$ cat src/rtl/npuarc_arct_cti_trig_hs_pkg.sv
// -----------------------------------------------------------------------------
// npuarc_arct_cti_trig_hs_pkg
// Shared definitions for the CTI trigger handshake block: the per-channel
// handshake FSM state encoding and the default pending-counter width.
// -----------------------------------------------------------------------------
package npuarc_arct_cti_trig_hs_pkg;

   // Four-phase handshake FSM states (2-bit encoding, 2'd3 unused)
   typedef enum logic [1:0] {
      ST_IDLE    = 2'd0,
      ST_REQ     = 2'd1,
      ST_RELEASE = 2'd2
   } hs_state_e;

   // Default pending-counter width; up to 2^CNT_W-1 queued events per channel
   localparam int CTI_CNT_W = 3;

endpackage : npuarc_arct_cti_trig_hs_pkg

$ cat src/rtl/npuarc_arct_cti_trig_chan.sv
// -----------------------------------------------------------------------------
// npuarc_arct_cti_trig_chan
// One trigger channel: rising-edge detect, saturating pending-event counter
// and a four-phase req/ack FSM that replays each event as one handshake.
//
// Ports:
//   clk          core clock, rising edge
//   rst_n        asynchronous active-low reset
//   trig_in      trigger level from the CTI pipeline
//   trig_ack     acknowledge from the cross-trigger matrix
//   trig_req     handshake request (registered)
//   trig_pend    registered flag: pending counter non-zero
//   trig_ovf     sticky drop flag        (only with NPUARC_ARCT_CTI_TRIG_OVF_EN)
//   trig_ovf_clr clear for trig_ovf      (only with NPUARC_ARCT_CTI_TRIG_OVF_EN)
//
// Optional feature macro: NPUARC_ARCT_CTI_TRIG_OVF_EN
// -----------------------------------------------------------------------------
module npuarc_arct_cti_trig_chan
   import npuarc_arct_cti_trig_hs_pkg::*;
#(
   parameter int CNT_W = CTI_CNT_W
) (
   input  logic clk,
   input  logic rst_n,
   input  logic trig_in,
   input  logic trig_ack,
`ifdef NPUARC_ARCT_CTI_TRIG_OVF_EN
   input  logic trig_ovf_clr,
   output logic trig_ovf,
`endif
   output logic trig_req,
   output logic trig_pend
);

   localparam logic [CNT_W-1:0] CNT_ZERO = {CNT_W{1'b0}};
   localparam logic [CNT_W-1:0] CNT_ONE  = CNT_W'(1);
   localparam logic [CNT_W-1:0] CNT_MAX  = {CNT_W{1'b1}};

   hs_state_e        state_r, state_nxt_s;
   logic [CNT_W-1:0] cnt_r, cnt_nxt_s;
   logic             prev_r;
   logic             src_cnt_r, src_cnt_nxt_s;
   logic             req_r, req_nxt_s;
   logic             pend_r;
   logic             evt_s, cnt_nz_s, direct_s, inc_s, dec_s, full_s;

   assign evt_s    = trig_in & ~prev_r;
   assign cnt_nz_s = (cnt_r != CNT_ZERO);
   // An event arriving in IDLE with nothing queued is served directly, never counted
   assign direct_s = (state_r == ST_IDLE) && !cnt_nz_s;
   assign inc_s    = evt_s && !direct_s;
   // Only a handshake that was taken from the counter gives its slot back on ack
   assign dec_s    = (state_r == ST_REQ) && trig_ack && src_cnt_r;
   assign full_s   = (cnt_r == CNT_MAX);

   // FSM state register
   always_ff @(posedge clk or negedge rst_n) begin
      if (!rst_n) begin
         state_r <= ST_IDLE;
      end else begin
         state_r <= state_nxt_s;
      end
   end

   // FSM next-state logic; ack seen in IDLE is deliberately ignored
   always_comb begin
      state_nxt_s = state_r;
      case (state_r)
         ST_IDLE: begin
            if (cnt_nz_s || evt_s) state_nxt_s = ST_REQ;
            else                   state_nxt_s = ST_IDLE;
         end
         ST_REQ: begin
            if (trig_ack) state_nxt_s = ST_RELEASE;
            else          state_nxt_s = ST_REQ;
         end
         ST_RELEASE: begin
            if (!trig_ack) state_nxt_s = ST_IDLE;
            else           state_nxt_s = ST_RELEASE;
         end
         default: state_nxt_s = ST_IDLE;
      endcase
   end

   // FSM output and counter next-value logic
   always_comb begin
      req_nxt_s = (state_nxt_s == ST_REQ);
      if ((state_r == ST_IDLE) && (state_nxt_s == ST_REQ)) begin
         src_cnt_nxt_s = cnt_nz_s;
      end else begin
         src_cnt_nxt_s = src_cnt_r;
      end
      // At saturation an increment without a matching decrement is dropped
      if (inc_s && dec_s) begin
         cnt_nxt_s = cnt_r;
      end else if (inc_s && !full_s) begin
         cnt_nxt_s = cnt_r + CNT_ONE;
      end else if (dec_s) begin
         cnt_nxt_s = cnt_r - CNT_ONE;
      end else begin
         cnt_nxt_s = cnt_r;
      end
   end

   // Edge history, counter and registered outputs
   always_ff @(posedge clk or negedge rst_n) begin
      if (!rst_n) begin
         prev_r    <= 1'b0;
         cnt_r     <= CNT_ZERO;
         src_cnt_r <= 1'b0;
         req_r     <= 1'b0;
         pend_r    <= 1'b0;
      end else begin
         prev_r    <= trig_in;
         cnt_r     <= cnt_nxt_s;
         src_cnt_r <= src_cnt_nxt_s;
         req_r     <= req_nxt_s;
         pend_r    <= cnt_nz_s;
      end
   end

   assign trig_req  = req_r;
   assign trig_pend = pend_r;

`ifdef NPUARC_ARCT_CTI_TRIG_OVF_EN
   logic ovf_r;
   logic drop_s;

   assign drop_s = inc_s && !dec_s && full_s;

   // Sticky overflow flag; a drop in the clear cycle keeps the bit set
   always_ff @(posedge clk or negedge rst_n) begin
      if (!rst_n) begin
         ovf_r <= 1'b0;
      end else if (drop_s) begin
         ovf_r <= 1'b1;
      end else if (trig_ovf_clr) begin
         ovf_r <= 1'b0;
      end else begin
         ovf_r <= ovf_r;
      end
   end

   assign trig_ovf = ovf_r;
`endif

endmodule : npuarc_arct_cti_trig_chan

$ cat src/rtl/npuarc_arct_cti_trig_hs.sv
// -----------------------------------------------------------------------------
// npuarc_arct_cti_trig_hs
// Converts pipelined CTI trigger levels into per-channel four-phase req/ack
// handshakes toward the cross-trigger matrix. Bursts are queued per channel
// and replayed one handshake per event. Channels are independent.
//
// Ports:
//   clk          core clock, rising edge
//   rst_n        asynchronous active-low reset
//   trig_in      [WIDTH] trigger levels from the CTI pipeline
//   trig_ack     [WIDTH] acknowledges from the matrix
//   trig_req     [WIDTH] handshake requests
//   trig_pend    [WIDTH] pending-counter non-zero flags
//   trig_ovf     [WIDTH] sticky drop flags   (only with NPUARC_ARCT_CTI_TRIG_OVF_EN)
//   trig_ovf_clr clear all trig_ovf bits     (only with NPUARC_ARCT_CTI_TRIG_OVF_EN)
//   trig_busy    OR of all trig_req and trig_pend
//
// Optional feature macro: NPUARC_ARCT_CTI_TRIG_OVF_EN
// -----------------------------------------------------------------------------
module npuarc_arct_cti_trig_hs
   import npuarc_arct_cti_trig_hs_pkg::*;
#(
   parameter int WIDTH = 8,
   parameter int CNT_W = CTI_CNT_W
) (
   input  logic             clk,
   input  logic             rst_n,
   input  logic [WIDTH-1:0] trig_in,
   input  logic [WIDTH-1:0] trig_ack,
   output logic [WIDTH-1:0] trig_req,
   output logic [WIDTH-1:0] trig_pend,
`ifdef NPUARC_ARCT_CTI_TRIG_OVF_EN
   output logic [WIDTH-1:0] trig_ovf,
   input  logic             trig_ovf_clr,
`endif
   output logic             trig_busy
);

   for (genvar gi = 0; gi < WIDTH; gi++) begin : g_chan
      npuarc_arct_cti_trig_chan #(
         .CNT_W (CNT_W)
      ) u_chan (
         .clk          (clk),
         .rst_n        (rst_n),
         .trig_in      (trig_in[gi]),
         .trig_ack     (trig_ack[gi]),
`ifdef NPUARC_ARCT_CTI_TRIG_OVF_EN
         .trig_ovf_clr (trig_ovf_clr),
         .trig_ovf     (trig_ovf[gi]),
`endif
         .trig_req     (trig_req[gi]),
         .trig_pend    (trig_pend[gi])
      );
   end

   // Combinational from registered req/pend only
   assign trig_busy = |(trig_req | trig_pend);

endmodule : npuarc_arct_cti_trig_hs

$ cat config.mk
export PLATFORM = ihp-sg13g2
export DESIGN_NAME = npuarc_arct_cti_trig_hs
export DESIGN_NICKNAME = d
export VERILOG_FILES = /design/src/rtl/npuarc_arct_cti_trig_hs_pkg.sv /design/src/rtl/npuarc_arct_cti_trig_chan.sv /design/src/rtl/npuarc_arct_cti_trig_hs.sv
export SDC_FILE = /design/constraint.sdc
export NUM_CORES = 1
export LEC_CHECK = 0
export BUFFER_PORTS_ARGS = -buffer_cell sg13g2_buf_2
export CAP_MARGIN = 25
export CORE_ASPECT_RATIO = 1.25
export CORE_MARGIN = 24
export CORE_UTILIZATION = 45
export DETAILED_ROUTE_END_ITERATION = 7
export PLACE_DENSITY = 0.65
export SLEW_MARGIN = 10
export SYNTH_ARGS = -nofsm -noshare
export SYNTH_HDL_FRONTEND = slang
export SYNTH_HIERARCHICAL = 1
export SYNTH_SLANG_ARGS = --single-unit
$ cat constraint.sdc
create_clock -name clk -period 0.95 [get_ports clk]
set_input_delay 0 -clock clk [delete_from_list [all_inputs] [get_ports clk]]
set_output_delay 0 -clock clk [all_outputs]
set_load 0.005 [all_outputs]
==> reports/summary.txt, run 1 <==
Netlist Area Pre-Place: 0.00608 mm2
CP max FO: 2
Final setup viols: 1
unrepaired setup endpoints after global routing: yes
largest net degree at the start of global routing: 17
Vias/cell: 6.33
post-synthesis simple-gate area fraction: 28.4%
Ys Warns: 11
fin crit share: 107%
io pins: 35
Initial Util: 47.0%
Metal2 WL: 6060 um
TAP cells: 0
CP top delay family: simple AND/OR/NAND/NOR gates
core area: 0.0129 mm2
# clock sinks: 64
post-synthesis sequential area ratio: 51.6%
crit path DAT: 1.02 ns
top cells by area, synth: dfrbpq_1 (52%), nor3_2 (5.9%), a221oi_1 (5.5%)
fin area: 0.00735 mm2
status: finished with violations
DR iter-0 viols: 224
Vias: 2847
Max Cap Violations: 0
Tmin final: 1.02 ns
Worst setup SP type: flop
full die area: 0.0270 mm2
CP Capture Type: output port
register bit total from synthesis: 64
TritonCTS clock tree: done
Detail Placement HPWL: 7910 um
DR WL/cell: 23.4 um
Compound-Gate Fraction of Synth Area: 16.6%
DP Area: 0.00660 mm2
post-route ant nets: 0
Critical Path RT: 0.95 ns
die height: 178 um
Max stage delay on crit path: 0.19 ns
Slew @ Worst Pin: 0.237 ns
setup_tns: -0.0697 ns
CTS Buf Count: 17
Post-route DRC: 0
Cell Pwr Density: 1220 mW/mm2
Metal3 wire length: 4190 um
largest family of logic cells by synthesized area: simple AND/OR/NAND/NOR gates
Worst-Skew Late Latency: 0.33 ns
Worst Path Buf+Inv: 2
final weighted congestion in routability-driven placement: 0.485
chip width: 152 um
Final WS setup: -0.0697 ns
Worst VDD drop: 0.00936 V
initial antenna violation count: 0
Metal4 WL: 273 um
mean area per synthesized cell: 17.3 um2
xor and xnor fraction of the mapped netlist area: 0.239%
Max Clk Rate: 0.981 GHz
post-synth cell types: 27
row count: 33
PortBufs: 34
pre-CTS setup slack: 0.0509 ns
final-report max-slew violation count: 0
Leak: 0.401 uW
area grow syn2layout: 20.9%
top cell type's share of synthesized area: 51.6%
largest area contributor in the netlist: dfrbpq_1
WS Path Type: flop to output port
critical-path cell list: buf_8 -> nor4_2 -> nand4_1 -> buf_2
Cells after Synth: 352
GRT Overall Usage: 5.48%
first-pass GRT wire length: 17000 um
clock slew seen by the registers of the worst setup and hold paths: 0.03 ns
max-fanout violation count: 1
CTS Buffer Depth: 2
ANT cells: 0
path type of the worst min-delay path: input port to flop
Max-slew headroom: 90.5%
Synthesized Nets: 370
clk_skew: 0.00392 ns
final wirelength: 10500 um
Final Hold Vio Count: 0
Slowest-stage cell, CP: dfrbpq_2
multiplexer share of the synthesized area: 0.298%
vias in the first global route: 2851
share of post-route cells with drive strength above 1: 25.8%
TritonRoute pass-1 iters: 4
CTS Root Cell: buf_4
H-tree Lvls: 4
gr ovfl total: 0
Final #Nets: 470
violated checks: fanout limit, setup timing
## cell usage after synthesis
library cell	instances
nor4_1	8
mux2_1	1
nor3_2	22
a221oi_1	23
o21ai_1	32
nand2b_2	8
or2_1	1
nor2_1	29
nand3b_1	8
a21o_1	8
nor2b_1	16
a22oi_1	7
and2_1	9
and4_1	1
nand2_1	15
nand3_1	2
a21oi_1	23
inv_2	7
xor2_1	1
dfrbpq_1	64
nor3_1	1
nor4_2	3
or2_2	9
nand4_1	9
nor2b_2	1
nand2b_1	21
inv_1	23
## cells in the final DEF (no fill, tap or decap), drive strengths merged
cell type and instances:
nand3 2, mux2 1, dlygate4sd3 17, a221oi 23, dfrbpq 64, a21o 8, nor4 11, nor2b 17
a22oi 7, xor2 1, a21oi 23, nand3b 8, inv 30, buf 81, or2 10, nor2 29
and4 1, nand2b 29, nand4 9, nor3 23, o21ai 32, nand2 15, and2 9
## area by class of cell
| class | instances | area (um2) |
|---|---|---|
| timing repair buffer | 81 | 844 |
| multi-input combinational | 258 | 2790 |
| sequential | 64 | 3140 |
| fill | 674 | 5580 |
| inverter | 30 | 176 |
| clock buffer | 17 | 392 |
## state kept, by name (all words and copies together), names as in the netlist
| register | cells |
|---|---|
| g_chan.u_chan/cnt_r | 24 |
| g_chan.u_chan/state_r | 16 |
| g_chan.u_chan/prev_r | 8 |
| g_chan.u_chan/src_cnt_r | 8 |
| g_chan.u_chan/trig_pend | 8 |
## worst paths after layout
check | from | end | slack (ns) | cells after the start
min in group asynchronous | rst_n | g_chan[7].u_chan/cnt_r[2] | 0.27 | 2
worst min register to register | g_chan[0].u_chan/src_cnt_r | g_chan[0].u_chan/src_cnt_r | 0.30 | 2
worst max-delay path | g_chan[0].u_chan/state_r[0] | trig_busy | -0.07 | 4
worst max register to register | g_chan[6].u_chan/state_r[0] | g_chan[6].u_chan/cnt_r[1] | 0.02 | 4
worst min-delay path | trig_in[3] | g_chan[3].u_chan/prev_r | 0.15 | 2
max in group asynchronous | rst_n | g_chan[1].u_chan/trig_pend | 0.38 | 3
## cell families (layout without fill, tap and decap cells)
family          after synthesis  count (layout)
compound gates               93              93
xor+xnor                      1               1
buf+inv                      30             128
flops                        64              64
mux                           1               1
simple gates                163             163
## where the power goes
part           total (uW)  switching, uW  internal [uW]
Sequential           5000            505           4490
Clock                1990            726           1270
Combinational        2000           1010            989
Total                8990           2240           6750
## metal layers
| metal | vias up | track usage (%) | part of all wire [%] |
|---|---|---|---|
| Metal1 | 1531 | - | - |
| Metal2 | 1271 | 14.7 | 58 |
| Metal3 | 45 | 7.99 | 40 |
| Metal4 | 0 | 0.0852 | 2.6 |
| Metal5 | - | 0 | 0 |
## what timing repair did
action	4_1_cts	5_1_grt
pin swaps	4	3
endpoints found under the setup margin	1	9
setup buffers	3	1
endpoints found under the hold margin	39	0
gates resized for setup	9	4
hold buffers	17	0
## stage by stage
step / hold WS [ns] / utilization (%) / cells / power (uW)
2_1_floorplan: 0.0322 / - / 352 / 6260
3_3_place_gp: 0.108 / 51.0 / 412 / 6810
3_5_place_dp: 0.109 / 51.0 / 412 / 6860
4_1_cts: 0.132 / 56.7 / 449 / 9010
5_1_grt: 0.120 / 56.8 / 450 / 9480
6_report: 0.149 / 56.8 / 450 / 8990
(Power assumes the default switching activity.)
==> run 2, diff against run 1 <==
--- a/config.mk
+++ b/config.mk
@@ -7,9 +7,9 @@
 export LEC_CHECK = 0
 export BUFFER_PORTS_ARGS = -buffer_cell sg13g2_buf_2
 export CAP_MARGIN = 25
-export CORE_ASPECT_RATIO = 1.25
 export CORE_MARGIN = 24
 export CORE_UTILIZATION = 45
+export CTS_BUF_LIST = sg13g2_buf_8
 export DETAILED_ROUTE_END_ITERATION = 7
 export PLACE_DENSITY = 0.65
 export SLEW_MARGIN = 10
==> run 2 against run 1 <==
  * The flow finishes with violations (fanout limit)
  * Register-to-register slack improved by 0.05 ns
  * Clock-buffer cell count stayed put
  * Utilization shrank 1.3 points
  * Flip-flop and latch count unchanged
  * Critical endpoint is now g_chan[4].u_chan/cnt_r[0]
  * Largest cell class unchanged
  * Non-clock buffer count decreased by 5
  * Clock skew shrank 0.0017 ns
==> reports/summary.txt, run 2 (synthesis gave the netlist of run 1 again) <==
status: finished with violations (unchanged)
violated checks: fanout limit (was fanout limit, setup timing)
DR WL/cell: 22.5 um (was 23.4 um)
first-pass GRT wire length: 16600 um (was 17000 um)
# clock sinks: 64 (unchanged)
Final WS setup: 0.0502 ns (was -0.0697 ns)
Psw: 2160 uW (was 2240 uW)
gr ovfl total: 0 (unchanged)
DP Area: 0.00658 mm2 (was 0.00660 mm2)
reg2reg end: g_chan[2].u_chan/cnt_r[1] (was g_chan[6].u_chan/cnt_r[1])
Final Hold Vio Count: 0 (unchanged)
crit path DAT: 1.00 ns (was 1.02 ns)
Cell Pwr Density: 1220 mW/mm2 (about the same)
Switching Share: 24.2% (was 24.9%)
final-report max-slew violation count: 0 (unchanged)
Leak: 0.409 uW (was 0.401 uW)
vias in the first global route: 2847 (was 2851)
Vias: 2825 (was 2847)
Worst VDD drop: 0.0117 V (was 0.00936 V)
Biggest register: g_chan.u_chan/cnt_r (unchanged)
Max stage delay on crit path: 0.34 ns (was 0.19 ns)
post-route ant nets: 0 (unchanged)
CP startpoint: trig_in[4] (was g_chan[0].u_chan/state_r[0])
unrepaired setup endpoints after global routing: yes (unchanged)
Tmin final: 0.900 ns (was 1.02 ns)
share of post-route cells with drive strength above 1: 27.0% (was 25.8%)
Final #Nets: 465 (was 470)
TritonCTS clock tree: done (unchanged)
path type of the worst min-delay path: input port to flop (unchanged)
setup_tns: 0 ns (was -0.0697 ns)
initial antenna violation count: 0 (unchanged)
largest net degree at the start of global routing: 17 (unchanged)
reg2reg start: g_chan[2].u_chan/state_r[1] (was g_chan[6].u_chan/state_r[0])
Worst Path Buf+Inv: 2 (unchanged)
critical-path cell list: dlygate4sd3_1 -> buf_2 -> nor2b_1 -> nor3_2 -> nor4_1 -> a21o_1 (was buf_8 -> nor4_2 -> nand4_1 -> buf_2)
Max Clk Rate: 1.11 GHz (was 0.981 GHz)
Flop pwr share: 56.1% (was 55.6%)
CP Capture Type: flop (was output port)
biggest regs: g_chan.u_chan/cnt_r: 24 flops, g_chan.u_chan/state_r: 16 flops (unchanged)
Clock power frac: 22.3% (was 22.2%)
Worst-Skew Late Latency: 0.22 ns (was 0.33 ns)
Slew @ Worst Pin: 0.230 ns (was 0.237 ns)
clk_skew: 0.00220 ns (was 0.00392 ns)
fillcell total: 738 (was 674)
Slowest-stage cell, CP: dlygate4sd3_1 (was dfrbpq_2)
H-tree Lvls: 4 (unchanged)
CP top delay family: simple AND/OR/NAND/NOR gates (unchanged)
fin crit share: 94.7% (was 107%)
Max-slew headroom: 90.8% (was 90.5%)
R2R depth: 4 (unchanged)
CTS Root Cell: buf_8 (was buf_4)
CTS Buf Count: 17 (unchanged)
Worst setup SP type: input port (was flop)
Critical Path RT: 1.05 ns (was 0.95 ns)
chip width: 164 um (was 152 um)
P_int: 6770 uW (was 6750 uW)
io pins: 35 (unchanged)
Detail Placement HPWL: 7630 um (was 7910 um)
max reg flops: 24 (unchanged)
PortBufs: 34 (unchanged)
CP max FO: 4 (was 2)
GRT Overall Usage: 5.36% (was 5.48%)
area grow syn2layout: 20.2% (was 20.9%)
pre-CTS setup slack: 0.0666 ns (was 0.0509 ns)
Vias/cell: 6.35 (was 6.33)
Max Cap Violations: 0 (unchanged)
Comb power frac: 21.6% (was 22.2%)
FF-to-FF setup slack: 0.07 ns (was 0.02 ns)
WS Path Type: input port to flop (was flop to output port)
CTS Buffer Depth: 2 (unchanged)
most common cell after layout, fill and taps aside: dfrbpq_1 (unchanged)
core area: 0.0132 mm2 (was 0.0129 mm2)
full die area: 0.0270 mm2 (about the same)
row count: 30 (was 33)
Worst Hold End: g_chan[0].u_chan/prev_r (was g_chan[3].u_chan/prev_r)
DR iter-0 viols: 159 (was 224)
WHS Path Cells: 2 (unchanged)
most frequent cells in the layout: dfrbpq_1 (58), buf_2 (43), o21ai_1 (32) (was dfrbpq_1 (59), buf_2 (38), o21ai_1 (32))
final wirelength: 10000 um (was 10500 um)
max-fanout violation count: 1 (unchanged)
Final setup viols: 0 (was 1)
ANT cells: 0 (unchanged)
clock slew seen by the registers of the worst setup and hold paths: 0.03 ns (about the same)
Initial Util: 46.2% (was 47.0%)
Hold Crit Start: trig_in[0] (was trig_in[3])
TAP cells: 0 (unchanged)
die height: 164 um (was 178 um)
TritonRoute pass-1 iters: 4 (unchanged)
final weighted congestion in routability-driven placement: 0.478 (was 0.485)
fin area: 0.00731 mm2 (was 0.00735 mm2)
Post-route DRC: 0 (unchanged)
## run 2: worst max path at each step
stage                                endpoint  slack [ns]  depth (start not counted)
finish              g_chan[4].u_chan/cnt_r[0]        0.05                          6
global route                        trig_busy      -0.009                          4
CTS                                 trig_busy       0.009                          3
detailed placement  g_chan[3].u_chan/cnt_r[0]        0.07                          4
global placement    g_chan[7].u_chan/cnt_r[0]        0.08                          4
floorplan           g_chan[0].u_chan/cnt_r[2]         0.1                          4
## run 2: routing by layer
| layer | wire length (um) | global-route usage, % | vias to the layer above | part of all wire (%) |
|---|---|---|---|---|
| Metal1 | - | - | 1509 | - |
| Metal2 | 5410 | 13.5 | 1278 | 54 |
| Metal3 | 4460 | 8.47 | 38 | 45 |
| Metal4 | 145 | 0 | 0 | 1.4 |
| Metal5 | 0 | 0 | - | 0 |
## run 2: area by class of cell
type	count	area (um2)	area share, %
clock buffer	17	401	5.49
sequential	64	3150	43.0
timing repair buffer	76	800	10.9
inverter	30	176	2.41
multi-input combinational	258	2790	38.1
## run 2: worst reg2reg max path, delay by kind of cell, from the launching register on
kind | cells | stage delay (ns)
flip-flops | 1 | 0.21
AO/OA/AOI/OAI | 2 | 0.23
AND/OR/NAND/NOR | 2 | 0.30
## run 2: power by group through the flow
stage / combinational (uW) / sequential, uW / clock [uW]
6_report: 1930 / 5010 / 1990
5_1_grt: 2180 / 5090 / 2150
4_1_cts: 1890 / 4990 / 2040
3_5_place_dp: 1830 / 5010 / 0
3_3_place_gp: 1810 / 4990 / 0
2_1_floorplan: 1330 / 4930 / 0
## run 2: repair_timing
| item | in CTS | in global routing |
|---|---|---|
| endpoints found under the setup margin | 1 | 12 |
| endpoints found under the hold margin | 27 | 0 |
| pin swaps | 3 | 2 |
| setup buffers | 0 | 2 |
| hold buffers | 17 | 0 |
| gates resized for setup | 3 | 10 |
## run 2: through the flow
stage               hold WS, ns  total power (uW)  instances  util, %
global route              0.248              9420        445     55.5
finish                    0.258              8930        445     55.5
CTS                       0.246              8920        443     55.1
floorplan                0.0322              6260        352        -
detailed placement        0.106              6840        410     49.9
global placement          0.105              6800        410     49.9
==> run 3, diff against run 2 <==
--- a/config.mk
+++ b/config.mk
@@ -11,6 +11,7 @@
 export CORE_UTILIZATION = 45
 export CTS_BUF_LIST = sg13g2_buf_8
 export DETAILED_ROUTE_END_ITERATION = 7
+export MAX_ROUTING_LAYER = Metal4
 export PLACE_DENSITY = 0.65
 export SLEW_MARGIN = 10
 export SYNTH_ARGS = -nofsm -noshare
==> run 3 against run 2 <==
  * The flow still finishes with violations (fanout limit)
  * Register-to-register slack barely moved
  * Largest power group unchanged
  * Critical path type unchanged
  * Die area did not move
  * Via count rose by 0.57%
  * Clock skew barely moved
  * Largest cell class unchanged
==> reports/summary.txt, run 3 (synthesis gave the netlist of run 1 again) <==
max-fanout violation count: 1 (unchanged)
# clock sinks: 64 (unchanged)
share of post-route cells with drive strength above 1: 26.9% (was 27.0%)
Max Clk Rate: 1.12 GHz (was 1.11 GHz)
final wirelength: 10000 um (about the same)
Placed Cells: 410 (unchanged)
Worst setup SP type: input port (unchanged)
WHS Path Cells: 2 (unchanged)
chip width: 164 um (unchanged)
Max-slew headroom: 90.8% (about the same)
TAP cells: 0 (unchanged)
WS Path Type: input port to flop (unchanged)
Final WS setup: 0.0605 ns (was 0.0502 ns)
vias in the first global route: 2871 (was 2847)
Tmin final: 0.890 ns (was 0.900 ns)
Final setup viols: 0 (unchanged)
DP Area: 0.00658 mm2 (unchanged)
path type of the worst min-delay path: input port to flop (unchanged)
most frequent cells in the layout: dfrbpq_1 (58), buf_2 (42), o21ai_1 (32) (was dfrbpq_1 (58), buf_2 (43), o21ai_1 (32))
Biggest register: g_chan.u_chan/cnt_r (unchanged)
Max Cap Violations: 0 (unchanged)
final-report max-slew violation count: 0 (unchanged)
post-route ant nets: 0 (unchanged)
core area: 0.0132 mm2 (unchanged)
Worst-Skew Late Latency: 0.22 ns (about the same)
DR iter-0 viols: 148 (was 159)
Hold Crit Start: trig_in[0] (unchanged)
most common cell after layout, fill and taps aside: dfrbpq_1 (unchanged)
CP max FO: 4 (unchanged)
TritonRoute pass-1 iters: 4 (unchanged)
full die area: 0.0270 mm2 (unchanged)
DR WL/cell: 22.5 um (about the same)
Vias: 2841 (was 2825)
biggest regs: g_chan.u_chan/cnt_r: 24 flops, g_chan.u_chan/state_r: 16 flops (unchanged)
CTS Buffer Depth: 2 (unchanged)
R2R depth: 4 (unchanged)
H-tree Lvls: 4 (unchanged)
CP Capture Type: flop (unchanged)
initial antenna violation count: 0 (unchanged)
crit path DAT: 0.99 ns (was 1.00 ns)
PortBufs: 34 (unchanged)
FF-to-FF setup slack: 0.07 ns (about the same)
clock slew seen by the registers of the worst setup and hold paths: 0.03 ns (about the same)
Critical Path RT: 1.05 ns (about the same)
unrepaired setup endpoints after global routing: yes (unchanged)
violated checks: fanout limit (unchanged)
clk_skew: 0.00235 ns (was 0.00220 ns)
Final #Nets: 466 (was 465)
final weighted congestion in routability-driven placement: 0.587 (was 0.478)
Vias/cell: 6.37 (was 6.35)
status: finished with violations (unchanged)
die height: 164 um (unchanged)
fin crit share: 93.6% (was 94.7%)
pre-CTS setup slack: 0.0666 ns (unchanged)
Detail Placement HPWL: 7630 um (unchanged)
reg2reg end: g_chan[2].u_chan/cnt_r[1] (unchanged)
row count: 30 (unchanged)
io pins: 35 (unchanged)
Post-route DRC: 0 (unchanged)
area grow syn2layout: 20.6% (was 20.2%)
Cell Pwr Density: 1220 mW/mm2 (about the same)
setup_tns: 0 ns (unchanged)
largest net degree at the start of global routing: 17 (unchanged)
gr ovfl total: 0 (unchanged)
reg2reg start: g_chan[2].u_chan/state_r[1] (unchanged)
ANT cells: 0 (unchanged)
max reg flops: 24 (unchanged)
CTS Buf Count: 17 (unchanged)
TritonCTS clock tree: done (unchanged)
CTS Root Cell: buf_8 (unchanged)
Final Hold Vio Count: 0 (unchanged)
GRT Overall Usage: 7.43% (was 5.36%)
Total Power: 8960 uW (was 8930 uW)
fin cells: 446 (was 445)
Worst VDD drop: 0.0117 V (about the same)
Initial Util: 46.2% (unchanged)
first-pass GRT wire length: 16700 um (was 16600 um)
fin area: 0.00733 mm2 (was 0.00731 mm2)
Leak: 0.408 uW (was 0.409 uW)
Worst Hold End: g_chan[0].u_chan/prev_r (unchanged)
Slew @ Worst Pin: 0.231 ns (was 0.230 ns)
[run 3: metal layers]
| metal | vias to the layer above | global-route usage [%] | wire length (um) |
|---|---|---|---|
| Metal3 | 40 | 8.47 | 4480 |
| Metal1 | 1511 | - | - |
| Metal2 | 1290 | 13.5 | 5360 |
| Metal4 | 0 | 0 | 178 |
| Metal5 | - | - | 0 |
[run 3: how the worst max path moves through the flow]
stage	startpoint	endpoint	slack (ns)	depth (start not counted)
2_1_floorplan	g_chan[0].u_chan/state_r[0]	g_chan[0].u_chan/cnt_r[2]	0.1	4
4_1_cts	g_chan[7].u_chan/state_r[0]	trig_busy	0.009	3
3_5_place_dp	g_chan[3].u_chan/state_r[0]	g_chan[3].u_chan/cnt_r[0]	0.07	4
6_report	trig_in[4]	g_chan[4].u_chan/cnt_r[0]	0.06	6
5_1_grt	g_chan[5].u_chan/state_r[0]	trig_busy	-0.004	4
3_3_place_gp	g_chan[7].u_chan/state_r[0]	g_chan[7].u_chan/cnt_r[0]	0.08	4
[run 3: through the flow]
| step | utilization, % | hold WS, ns |
|---|---|---|
| after floorplan | - | 0.0322 |
| after global placement | 49.9 | 0.105 |
| after detailed placement | 49.9 | 0.106 |
| after CTS | 55.1 | 0.246 |
| after global routing | 55.7 | 0.247 |
| final | 55.7 | 0.257 |
[run 3: layout make-up]
cell class | count | area (um2)
inverters | 30 | 176
repair buffers | 77 | 822
fillers | 740 | 5840
multi-input cells | 258 | 2790
flip-flops and latches | 64 | 3150
clock buffers | 17 | 401
[run 3: power by group]
| group | switching (uW) | internal, uW |
|---|---|---|
| clock network | 698 | 1300 |
| logic | 958 | 994 |
| registers | 508 | 4500 |
| total | 2160 | 6790 |
[run 3: repair_timing]
action                                  in CTS  in global routing
pin swaps                                    3                  3
endpoints found under the hold margin       27                  0
hold buffers                                17                  0
setup buffers                                0                  3
resized for setup                            3                 11
endpoints found under the setup margin       1                 12
[run 3: critical path, cell delays in order]
cell           delay (ns)
dlygate4sd3_1        0.34
buf_2                0.09
nor2b_1              0.18
nor3_2               0.10
nor4_1               0.17
a21o_1               0.11
